===== src/rtl/cmd_sched_pkg.sv =====
// Shared definitions for the command scheduler: command word layout,
// scheduler state encoding and a small constant helper.
package cmd_sched_pkg;

  localparam int unsigned CMD_W    = 32;
  localparam int unsigned FIELD_W  = 8;
  localparam int unsigned DEV_MSB  = 31;
  localparam int unsigned MOD_MSB  = 23;
  localparam int unsigned ADDR_MSB = 15;
  localparam int unsigned DATA_MSB = 7;

  typedef enum logic [2:0] {
    S_IDLE,
    S_ISSUE,
    S_WAIT_BUSY,
    S_WAIT_DONE,
    S_GAP
  } sched_state_t;

  function automatic int unsigned max_u(input int unsigned a, input int unsigned b);
    return (a > b) ? a : b;
  endfunction

endpackage


===== src/rtl/cmd_sched_rr_arb.sv =====
// Round-robin search: returns the first asserted request at or above
// rr_ptr, wrapping modulo NREQ. Purely combinational; the pointer
// register lives in the parent.
//   req     : per-requester request levels
//   rr_ptr  : index where the search starts
//   grant   : selected requester index (valid when any_req)
//   any_req : at least one request is asserted
module rr_arb #(
  parameter int unsigned NREQ = 4,
  parameter int unsigned PW   = (NREQ > 1) ? $clog2(NREQ) : 1
) (
  input  logic [NREQ-1:0] req,
  input  logic [PW-1:0]   rr_ptr,
  output logic [PW-1:0]   grant,
  output logic            any_req
);

  logic [PW:0] idx;

  always_comb begin
    grant   = '0;
    any_req = 1'b0;
    idx     = '0;
    for (int unsigned i = 0; i < NREQ; i++) begin
      // rr_ptr + i < 2*NREQ, so a single conditional subtract wraps it
      idx = {1'b0, rr_ptr} + (PW+1)'(i);
      if (idx >= (PW+1)'(NREQ)) idx = idx - (PW+1)'(NREQ);
      if (!any_req && req[idx[PW-1:0]]) begin
        grant   = idx[PW-1:0];
        any_req = 1'b1;
      end
    end
  end

endmodule


===== src/rtl/cmd_sched.sv =====
// Shares the tx_ctrl_top command port between NREQ requesters, one frame
// at a time: round-robin grant, one-cycle cmd_vld issue, wait for the
// frame to start (with timeout) and finish, then an inter-frame gap.
//   clk_sys, rst_n       : clock, async active-low reset
//   req / req_cmd        : per-requester request level and 32-bit command
//   ack                  : one-hot accept pulse, coincident with cmd_vld
//   dev_id..cmd_data     : issued command fields, held until next grant
//   cmd_vld              : one-cycle issue strobe
//   tx_busy              : frame in progress from tx_ctrl_top
//   sched_busy           : scheduler not idle
//   err_timeout          : frame failed to start within BUSY_TO cycles
module cmd_sched
  import cmd_sched_pkg::*;
#(
  parameter int unsigned NREQ    = 4,
  parameter int unsigned BUSY_TO = 64,
  parameter int unsigned GAP_CYC = 16
) (
  input  logic                 clk_sys,
  input  logic                 rst_n,
  input  logic [NREQ-1:0]      req,
  input  logic [NREQ*CMD_W-1:0] req_cmd,
  output logic [NREQ-1:0]      ack,
  output logic [7:0]           dev_id,
  output logic [7:0]           mod_id,
  output logic [7:0]           cmd_addr,
  output logic [7:0]           cmd_data,
  output logic                 cmd_vld,
  input  logic                 tx_busy,
  output logic                 sched_busy,
  output logic                 err_timeout
);

  localparam int unsigned PW    = (NREQ > 1) ? $clog2(NREQ) : 1;
  localparam int unsigned CNT_W = $clog2(max_u(BUSY_TO, GAP_CYC) + 1);
  localparam logic [CNT_W-1:0] BUSY_LAST = CNT_W'(BUSY_TO - 1);
  // GAP_CYC of 0 still spends one cycle in GAP
  localparam logic [CNT_W-1:0] GAP_LAST  = CNT_W'((GAP_CYC == 0) ? 0 : GAP_CYC - 1);

  sched_state_t     state, state_d;
  logic [CNT_W-1:0] cnt, cnt_d;
  logic [PW-1:0]    rr_ptr, gnt_q, gnt, ptr_nxt;
  logic             any_req, load;
  logic [CMD_W-1:0] cmds [NREQ];
  logic [CMD_W-1:0] sel_cmd;

  for (genvar i = 0; i < NREQ; i++) begin : g_slice
    assign cmds[i] = req_cmd[i*CMD_W +: CMD_W];
  end

  rr_arb #(.NREQ(NREQ)) u_arb (
    .req     (req),
    .rr_ptr  (rr_ptr),
    .grant   (gnt),
    .any_req (any_req)
  );

  assign sel_cmd = cmds[gnt];
  assign ptr_nxt = (32'(gnt) == NREQ - 1) ? '0 : gnt + PW'(1);

  always_ff @(posedge clk_sys or negedge rst_n) begin
    if (!rst_n) begin
      state    <= S_IDLE;
      cnt      <= '0;
      rr_ptr   <= '0;
      gnt_q    <= '0;
      dev_id   <= '0;
      mod_id   <= '0;
      cmd_addr <= '0;
      cmd_data <= '0;
    end else begin
      state <= state_d;
      cnt   <= cnt_d;
      if (load) begin
        gnt_q    <= gnt;
        rr_ptr   <= ptr_nxt;
        dev_id   <= sel_cmd[DEV_MSB  -: FIELD_W];
        mod_id   <= sel_cmd[MOD_MSB  -: FIELD_W];
        cmd_addr <= sel_cmd[ADDR_MSB -: FIELD_W];
        cmd_data <= sel_cmd[DATA_MSB -: FIELD_W];
      end
    end
  end

  always_comb begin
    state_d     = state;
    cnt_d       = cnt;
    load        = 1'b0;
    cmd_vld     = 1'b0;
    err_timeout = 1'b0;
    case (state)
      S_IDLE: begin
        if (any_req) begin
          load    = 1'b1;
          state_d = S_ISSUE;
        end
      end
      S_ISSUE: begin
        cmd_vld = 1'b1;
        cnt_d   = '0;
        state_d = S_WAIT_BUSY;
      end
      S_WAIT_BUSY: begin
        if (tx_busy) begin
          state_d = S_WAIT_DONE;
        end else if (cnt == BUSY_LAST) begin
          err_timeout = 1'b1;
          cnt_d       = '0;
          state_d     = S_GAP;
        end else begin
          cnt_d = cnt + CNT_W'(1);
        end
      end
      S_WAIT_DONE: begin
        if (!tx_busy) begin
          cnt_d   = '0;
          state_d = S_GAP;
        end
      end
      S_GAP: begin
        if (cnt >= GAP_LAST) begin
          cnt_d   = '0;
          state_d = S_IDLE;
        end else begin
          cnt_d = cnt + CNT_W'(1);
        end
      end
      default: state_d = S_IDLE;
    endcase
    ack        = cmd_vld ? (NREQ'(1) << gnt_q) : '0;
    sched_busy = (state != S_IDLE);
  end

endmodule


===== config.mk =====
export PLATFORM = asap7
export DESIGN_NAME = cmd_sched
export DESIGN_NICKNAME = d
export VERILOG_FILES = /design/src/rtl/cmd_sched_pkg.sv /design/src/rtl/cmd_sched_rr_arb.sv /design/src/rtl/cmd_sched.sv
export SDC_FILE = /design/constraint.sdc
export NUM_CORES = 1
export LEC_CHECK = 0
export BUFFER_PORTS_ARGS = -buffer_cell BUFx4_ASAP7_75t_R
export CORE_MARGIN = 1
export CORE_UTILIZATION = 35
export CORNER = TC
export CTS_BUF_LIST = BUFx4_ASAP7_75t_R BUFx8_ASAP7_75t_R
export CTS_CLUSTER_DIAMETER = 10
export DETAILED_ROUTE_END_ITERATION = 10
export PLACE_DENSITY_LB_ADDON = 0.12
export SETUP_SLACK_MARGIN = 30.0
export SLEW_MARGIN = 40
export SYNTH_ARGS = -nofsm -noshare
export SYNTH_HDL_FRONTEND = slang
export SYNTH_SLANG_ARGS = --single-unit

===== constraint.sdc =====
# times in ps, capacitances in fF
create_clock -name clk_sys -period 415 [get_ports clk_sys]
set_clock_uncertainty 15 [all_clocks]
set_input_delay 83 -clock clk_sys [delete_from_list [all_inputs] [get_ports clk_sys]]
set_output_delay 83 -clock clk_sys [all_outputs]
set_load 2 [all_outputs]

==> metrics.md, run 1 <==
| Metric | Value |
|---|---|
| Final period utilization | `0.911` |
| # H-tree levels | `2` |
| Die footprint | `roughly 200 sq um` |
| Crit path capture | `err_timeout` |
| Die Span X | `between 10 and 15 microns` |
| Slew margin rel. | `0.627` |
| Worst vdd ir | `roughly 0.0029 V` |
| Req. time, crit path | `around 320 ps` |
| Number of global-route vias before repair | `about 4800` |
| Gr usage total | `0.0903` |
| Max Slew Vio Count | `0` |
| Reg2Reg Capture Point | `cmd_addr[6]` |
| Final TNS setup | `0 ps` |
| Nets | `around 720` |
| First-pass GRT wire length | `2250 microns` |
| Max Root-Sink Buffers | `2` |
| Post-Route WL | `around 1500 microns` |
| R2R Setup Slk | `between 80 and 90 ps` |
| Residual DRC count | `0` |
| Mapped Cells | `roughly 380` |
| Slowest cell on the critical path | `DFFASRHQNx1` |
| Status | `finished clean` |
| Violation count after the first detailed-route iteration | `110` |
| R2R Path Start | `rr_ptr[1]` |
| CP bufs+invs | `2` |
| DR WL/cell | `2.16 microns` |
| Vias | `4855` |
| Rows | `44` |
| Worst Path Class, Setup | `register to primary output` |
| Area grow syn2layout | `42.6%` |
| Num CTS Buffers | `5` |
| Crit end category | `primary output` |
| Netlist Area Pre-Place | `between 50 and 60 sq um` |
| Clock latency on the worst-skew pair | `slightly below 60 ps` |
| Critical path's top delay family | `simple AND/OR/NAND/NOR gates` |
| Final instance area | `71.7 sq um` |
| Clock sink count | `46` |
| WP data arrival | `280 ps` |
| Routability-driven placement congestion ratio | `roughly 0.56` |
| # hold bufs at CTS | `0` |
| Die Y | `14.0 microns` |
| Sequential cell area fraction in the yosys report | `0.346` |
| Cell mode on critical path | `OR4x1` |
| Largest net degree at the start of global routing | `47` |
| Initial Util | `0.355` |
| Crit path launch type | `register` |
| Share of cells above drive strength 1 | `0.543` |
| Cell Pwr Density | `13800 nW/um^2` |
| GRT Residual Overflow | `0` |
| Unrepaired setup endpoints after global routing | `true` |
| # IOs | `174` |
| Antenna-violating nets left | `0` |
| Slew @ Worst Pin | `119 ps` |
| WP depth | `5` |
| Synth unique cells | `33` |
| Port buffer count | `173` |
| Worst Path Max Fanout | `4` |
| Leakage power | `0.0577 uW` |
| Filler instances | `about 820` |
| Setup violators final | `0` |
| Antenna diodes | `0` |
| Reg2Reg Depth | `6` |
| First-pass DRT Iterations | `4` |
| Root buffer cell | `BUFx4` |
| Clk slew on worst S/H paths | `between 20 and 25 ps` |
| Placed cell area | `approximately 70 sq um` |
| Yosys warning total | `1` |
| Core Box Area | `around 140 sq um` |
| Max incr delay on CP | `roughly 74 ps` |
| Synth Register Bits | `between 40 and 50` |
| Final min period | `378 ps` |
| Via/cell ratio | `just over 7` |
| Final Hold Violating Endpoints | `0` |
| # Max-Cap Violations | `0` |
| Worst Hold Class | `input port to asynchronous set/reset pin` |
| Syn Area/Cell | `between 0.1 and 0.15 sq um` |
| CTS tree | `done` |
| CP Launch Point | `cnt[2]` |
| Worst-path cell chain | `OR4x1 -> OR4x1 -> OR3x1 -> INVx1 -> BUFx4` |
| Cells after DPL | `approximately 660` |
| Final Instance Count excl. Fillers | `roughly 680` |
| DP HPWL | `~1100 microns` |
| Min Hold Slack | `between 20 and 30 ps` |
| Max Freq | `around 2.6 GHz` |
[state kept, by name, summed over array words and instances (netlist names)]
name      flops
state         3
gnt_q         2
mod_id        8
cmd_addr      8
rr_ptr        2
dev_id        8
cnt           7
cmd_data      8
[power breakdown]
part | leakage, uW | internal (uW) | switching (uW)
clock network | 0.000836 | 30.4 | 39.6
logic | 0.0487 | 363 | 309
registers | 0.00819 | 218 | 31.0
[worst min-delay path by stage]
stage | to | slack, ps
finish | dev_id[2] | 27
floorplan | cnt[6] | 41
CTS | dev_id[2] | 27
global route | dev_id[2] | 26
detailed placement | cnt[6] | 45
global placement | cnt[6] | 45
[placed cells by master (no fill, tap or decap), drive strengths merged, types with 2 or more instances in the layout]
master	count
AND2	10
AO32	3
AOI21	4
OAI21	4
AOI221	2
OA222	30
NAND2	7
AND3	9
INV	55
DFFASRHQN	46
OA21	5
OR4	5
OR3	3
BUF	202
NOR2	4
TIEHI	46
AO21	74
OA211	68
[cell usage after synthesis]
cell | n | area, sq um
AO21x1 | 74 | 6.47
OR3x1 | 3 | 0.262
AOI211x1 | 1 | 0.175
AOI221x1 | 2 | 0.408
OR4x1 | 5 | 0.510
INVx1 | 55 | 2.41
BUFx6f | 7 | 1.02
BUFx3 | 1 | 0.0875
AO22x1 | 1 | 0.131
OAI22x1 | 1 | 0.146
TIEHIx1 | 1 | 0.0437
NOR2x1 | 4 | 0.350
DFFASRHQNx1 | 46 | 17.4
AO222x2 | 1 | 0.175
AND3x1 | 9 | 0.787
AND2x2 | 10 | 0.875
XOR2x2 | 1 | 0.160
AO32x1 | 3 | 0.350
OA211x2 | 68 | 7.93
XNOR2x2 | 1 | 0.160
AO221x1 | 1 | 0.146
AOI22x1 | 1 | 0.146
BUFx4f | 1 | 0.117
NAND2x1 | 7 | 0.612
OAI21x1 | 4 | 0.467
AND5x1 | 1 | 0.117
BUFx2 | 30 | 2.19
AO211x2 | 1 | 0.233
OA21x2 | 5 | 0.510
AND4x1 | 1 | 0.102
OR2x2 | 1 | 0.0875
AOI21x1 | 4 | 0.467
OA222x2 | 30 | 5.25
[metrics by stage]
step / power [uW] / worst slack, ps / utilization
after floorplan: 766 / 74.6 / -
after global placement: 916 / 59.4 / 0.496
after detailed placement: 920 / 54.3 / 0.496
after CTS: 993 / 34.7 / 0.504
after global routing: 1030 / 27.1 / 0.506
final: 991 / 36.8 / 0.506
[logic make-up after synthesis]
| logic type | count (synthesis) | share of synthesized area |
|---|---|---|
| AO/OA/AOI/OAI | 197 | 0.457 |
| other | 1 | 0.000869 |
| AND/OR/NAND/NOR | 41 | 0.0736 |
| buffers and inverters | 94 | 0.116 |
| flip-flops | 46 | 0.346 |
| XOR/XNOR | 2 | 0.00637 |
[metal layers]
layer / vias up / global-route usage / wire, microns
M4: 118 / 0.0490 / 173
M6: 4 / 0 / 0
M7: - / 0 / 0
M5: 4 / 0.0467 / 130
M2: 2556 / 0.176 / 480
M3: 355 / 0.174 / 675
M1: 1818 / - / -
[area by class of cell]
class                   count  area, sq um  share of cell area
clock buffers               7        0.714             0.00996
inverters                  55         2.41              0.0335
multi-input cells         240         27.0               0.377
flip-flops and latches     46         17.4               0.243
well taps                  88         2.57              0.0358
tie cells                  46         2.01              0.0280
repair buffers            195         19.6               0.273
[timing repair]
item / CTS / global route
pin swaps: 2 / 0
resized for setup: 0 / 0
setup buffers: 5 / 3
setup endpoints to repair: 1 / 2
No activity file was read; power rests on OpenSTA's default activity.
==> inputs of run 2 (changes only) <==
--- a/config.mk
+++ b/config.mk
@@ -12,6 +12,7 @@
 export CTS_BUF_LIST = BUFx4_ASAP7_75t_R BUFx8_ASAP7_75t_R
 export CTS_CLUSTER_DIAMETER = 10
 export DETAILED_ROUTE_END_ITERATION = 10
+export MAX_ROUTING_LAYER = M5
 export PLACE_DENSITY_LB_ADDON = 0.12
 export SETUP_SLACK_MARGIN = 30.0
 export SLEW_MARGIN = 40
==> metrics.md, run 2 (synthesized netlist as in run 1, its figures left out) <==
| Metric | Value |
|---|---|
| Post-Route WL | `1450 microns` |
| Clk slew on worst S/H paths | `roughly 26 ps` |
| GRT Residual Overflow | `0` |
| Commonest non-fill, non-tap cell in the layout | `BUFx4` |
| Die footprint | `196 sq um` |
| Largest net degree at the start of global routing | `47` |
| Slew @ Worst Pin | `~140 ps` |
| Crit end category | `primary output` |
| Die Y | `14.0 microns` |
| WP data arrival | `~280 ps` |
| Reg2Reg Depth | `6` |
| R2R Path Start | `rr_ptr[0]` |
| Worst Path Max Fanout | `4` |
| Crit path launch type | `register` |
| Max Slew Vio Count | `0` |
| Clock latency on the worst-skew pair | `between 50 and 60 ps` |
| Most frequent cells in the layout | `BUFx4, AO21x1, OA211x2` |
| Nets | `approximately 720` |
| Footprint of the multi-input gates | `roughly 27 sq um` |
| Total length of routed M3 wires | `around 680 microns` |
| DR WL M4 | `approximately 140 microns` |
| Antenna diodes | `0` |
| Rows | `44` |
| Die Span X | `approximately 14 microns` |
| CP Launch Point | `cnt[2]` |
| Unrepaired setup endpoints after global routing | `true` |
| Via/cell ratio | `about 7.1` |
| Violation count after the first detailed-route iteration | `between 150 and 200` |
| Final min period | `~380 ps` |
| Worst Hold Class | `input port to asynchronous set/reset pin` |
| Req. time, crit path | `roughly 320 ps` |
| Filler instances | `roughly 800` |
| DP HPWL | `1120 microns` |
| Worst vdd ir | `a little under 0.004 V` |
| Final Instance Count excl. Fillers | `~680` |
| Gr usage total | `0.115` |
| Max Root-Sink Buffers | `2` |
| DR WL/cell | `~2.1 microns` |
| # Max-Cap Violations | `0` |
| Vias | `between 4000 and 5000` |
| Num CTS Buffers | `5` |
| Setup violators final | `0` |
| First-pass GRT wire length | `~2200 microns` |
| Routability-driven placement congestion ratio | `approximately 0.62` |
| Worst Path Class, Setup | `register to primary output` |
| Port buffer count | `roughly 170` |
| Status | `finished clean` |
| Sequential cell area | `approximately 17 sq um` |
| Root buffer cell | `BUFx4` |
| # H-tree levels | `2` |
| Share of cells above drive strength 1 | `0.543` |
| Final period utilization | `0.907` |
| Cell Pwr Density | `between 10000 and 15000 nW/um^2` |
| Slew margin rel. | `0.563` |
| Antenna-violating nets left | `0` |
| Leakage power | `0.0579 uW` |
| Max Freq | `2.66 GHz` |
| First-pass DRT Iterations | `4` |
| Final TNS setup | `0 ps` |
| Area grow syn2layout | `42.6%` |
| Number of global-route vias before repair | `4740` |
| Reg2Reg Capture Point | `cmd_addr[6]` |
| R2R Setup Slk | `79 ps` |
| Residual DRC count | `0` |
| Clock sink count | `46` |
| CTS tree | `done` |
| Final Hold Violating Endpoints | `0` |
| # IOs | `roughly 170` |
| Cells after DPL | `661` |
| Post-route M2 wirelength | `between 500 and 600 microns` |
| Core Box Area | `roughly 140 sq um` |
| Initial Util | `0.355` |
## run 2: layout make-up
class                   count  share of cell area
clock buffers               7              0.0110
clock inverters             1            0.000813
inverters                  55              0.0335
multi-input cells         240               0.377
flip-flops and latches     46               0.243
well taps                  88              0.0358
tie cells                  46              0.0280
repair buffers            193               0.271
## run 2: metrics by stage
step	total power, uW	utilization	instance area (sq um)	hold WS (ps)	setup WS [ps]
finish	993	0.506	71.8	20.8	38.8
global route	1030	0.506	71.8	20.3	29.4
CTS	999	0.505	71.6	27.9	35.6
detailed placement	920	0.496	70.3	45.0	47.8
global placement	917	0.496	70.3	44.7	50.5
floorplan	766	-	52.3	41.0	74.6
## run 2: metal layers
layer / share of wire / global-route usage / vias up
M4: 0.099 / 0.0398 / 118
M5: 0.078 / 0.0363 / 0
M1: - / - / 1815
M2: 0.35 / 0.180 / 2498
M6: 0 / - / 0
M7: 0 / - / -
M3: 0.47 / 0.176 / 337
## run 2: how the worst max path moves through the flow
stage	to	slack [ps]
floorplan	cmd_addr[0]	75
CTS	err_timeout	36
finish	err_timeout	39
global route	err_timeout	29
detailed placement	mod_id[5]	48
global placement	dev_id[0]	51
## run 2: critical path: stages (launching register included)
cell	delay, ps
DFFASRHQNx1	72
OR4x1	46
OR4x1	43
OR3x1	29
INVx1	11
BUFx4f	19
## run 2: timing repair
action	CTS	global route
endpoints found under the hold margin	0	0
gates resized for setup	0	1
setup buffers	5	2
hold buffers	0	0
pin swaps	2	3
setup endpoints to repair	1	1
## run 2: where the power goes
part           leakage (uW)  internal [uW]  total [uW]  switching (uW)
sequential          0.00819            218         250            31.7
combinational        0.0487            359         667             308
clock               0.00101           34.8        76.4            41.6
total                0.0579            612         993             381
==> inputs of run 3 (changes only) <==
--- a/constraint.sdc
+++ b/constraint.sdc
@@ -3,4 +3,4 @@
 set_clock_uncertainty 15 [all_clocks]
 set_input_delay 83 -clock clk_sys [delete_from_list [all_inputs] [get_ports clk_sys]]
 set_output_delay 83 -clock clk_sys [all_outputs]
-set_load 2 [all_outputs]
+set_load 0.5 [all_outputs]
==> metrics.md, run 3 (synthesized netlist as in run 1, its figures left out) <==
| Metric | Value |
|---|---|
| Status | `finished clean` |
| R2R Path Start | `state[1]` |
| Unrepaired setup endpoints after global routing | `false` |
| WP data arrival | `between 200 and 300 ps` |
| Largest net degree at the start of global routing | `between 40 and 50` |
| Share of cells above drive strength 1 | `0.543` |
| PostCTS Resize Cnt | `0` |
| Die footprint | `approximately 200 sq um` |
| Max Slew Vio Count | `0` |
| Worst-path cell chain | `OR4x1 -> OR4x1 -> OR3x1 -> INVx1 -> BUFx4` |
| Final Hold Violating Endpoints | `0` |
| Footprint of the multi-input gates | `27.0 sq um` |
| Slew @ Worst Pin | `roughly 130 ps` |
| Antenna diodes | `0` |
| Initial Util | `0.355` |
| Most frequent cells in the layout | `BUFx4, AO21x1, OA211x2` |
| # hold bufs at CTS | `0` |
| Die Span X | `~14 microns` |
| DR WL/cell | `about 2.2 microns` |
| Cell mode on critical path | `OR4x1` |
| Nets | `a little over 700` |
| Worst Path Class, Setup | `register to primary output` |
| Clock latency on the worst-skew pair | `roughly 59 ps` |
| Final min period | `around 370 ps` |
| Commonest non-fill, non-tap cell in the layout | `BUFx4` |
| Residual DRC count | `0` |
| DP HPWL | `between 1000 and 1500 microns` |
| Worst Hold Class | `input port to asynchronous set/reset pin` |
| Violation count after the first detailed-route iteration | `around 140` |
| Filler instances | `just over 800` |
| Min Hold Slack | `between 20 and 25 ps` |
| Req. time, crit path | `~320 ps` |
| # IOs | `174` |
| Number of global-route vias before repair | `4681` |
| Setup violators final | `0` |
| Reg2Reg Depth | `6` |
| First-pass DRT Iterations | `3` |
| Post-Route WL | `approximately 1500 microns` |
| Max Root-Sink Buffers | `2` |
| Worst vdd ir | `a little under 0.003 V` |
| Area grow syn2layout | `42.6%` |
| # Max-Cap Violations | `0` |
| Port buffer count | `173` |
| Clock sink count | `46` |
| Rows | `44` |
| Worst Path Max Fanout | `4` |
| Cell Pwr Density | `13400 nW/um^2` |
| CTS tree | `done` |
| Root buffer cell | `BUFx4` |
| Gr usage total | `0.116` |
| Final period utilization | `0.899` |
| Final instance area | `roughly 70 sq um` |
| Vias | `slightly below 5000` |
| Routability-driven placement congestion ratio | `0.621` |
| Final core utilization | `0.506` |
| Sequential cell area | `17.4 sq um` |
| Max incr delay on CP | `72 ps` |
| Placed cell area | `approximately 70 sq um` |
| Max Freq | `between 2 and 3 GHz` |
| First-pass GRT wire length | `2250 microns` |
| Leakage power | `between 0.05 and 0.06 uW` |
| Crit end category | `primary output` |
| Clk slew on worst S/H paths | `25 ps` |
| Antenna-violating nets left | `0` |
| Slowest cell on the critical path | `DFFASRHQNx1` |
| Slew margin rel. | `0.582` |
| CP bufs+invs | `2` |
| Die Y | `roughly 14 microns` |
| Crit path launch type | `register` |
| Reg2Reg Capture Point | `mod_id[4]` |
| Cells after DPL | `roughly 660` |
| Core Box Area | `approximately 140 sq um` |
| Via/cell ratio | `7.12` |
| R2R Setup Slk | `77 ps` |
| # H-tree levels | `2` |
| GRT Residual Overflow | `0` |
| Final Instance Count excl. Fillers | `around 680` |
| Final TNS setup | `0 ps` |
| Critical path's top delay family | `simple AND/OR/NAND/NOR gates` |
| Num CTS Buffers | `5` |
run 3: cell count changes in the layout (fill, tap and decap cells not counted), sizes merged:
cell,change
BUF,+1
run 3: layer usage:
metal	vias to the layer above	routed length, microns	share of wire	track usage
M7	-	0	0	-
M6	0	0	0	-
M2	2535	518	0.36	0.185
M3	353	681	0.47	0.174
M1	1817	-	-	-
M4	114	143	0.098	0.0406
M5	0	112	0.077	0.0375
run 3: cell type report:
class | instances | share of cell area
tap | 88 | 0.0357
multi-input combinational | 240 | 0.377
tie | 46 | 0.0280
clock inverter | 1 | 0.00102
sequential | 46 | 0.243
timing repair buffer | 194 | 0.272
inverter | 55 | 0.0335
clock buffer | 7 | 0.00995
run 3: how the worst max path moves through the flow:
stage                     depth (start not counted)    from  slack [ps]     endpoint
after global routing                              5  cnt[2]          33  err_timeout
after floorplan                                   6  req[2]          75  cmd_addr[0]
final                                             5  cnt[2]          42  err_timeout
after detailed placement                          7  req[2]          50    mod_id[5]
after global placement                            7  req[2]          51    dev_id[0]
after CTS                                         5  cnt[2]          38  err_timeout
run 3: through the flow:
step	setup WS, ps	power (uW)
2_1_floorplan	74.6	735
3_3_place_gp	50.8	886
3_5_place_dp	50.0	890
4_1_cts	37.6	965
5_1_grt	33.0	1000
6_report	41.8	964
run 3: worst reg2reg max path, stage by stage (launching register included):
cell	delay [ps]
DFFASRHQNx1	90
AND3x1	42
AND2x2	34
BUFx3	35
NAND2x1	27
BUFx3	35
OA222x2	42
run 3: timing repair:
item,in CTS,in global routing
hold endpoints to repair,0,0
setup endpoints to repair,1,1
pin swaps,2,0
setup buffers,5,3
run 3: power by group:
group          internal [uW]  switching (uW)
clock network           31.4            41.8
registers                218            30.4
logic                    362             280
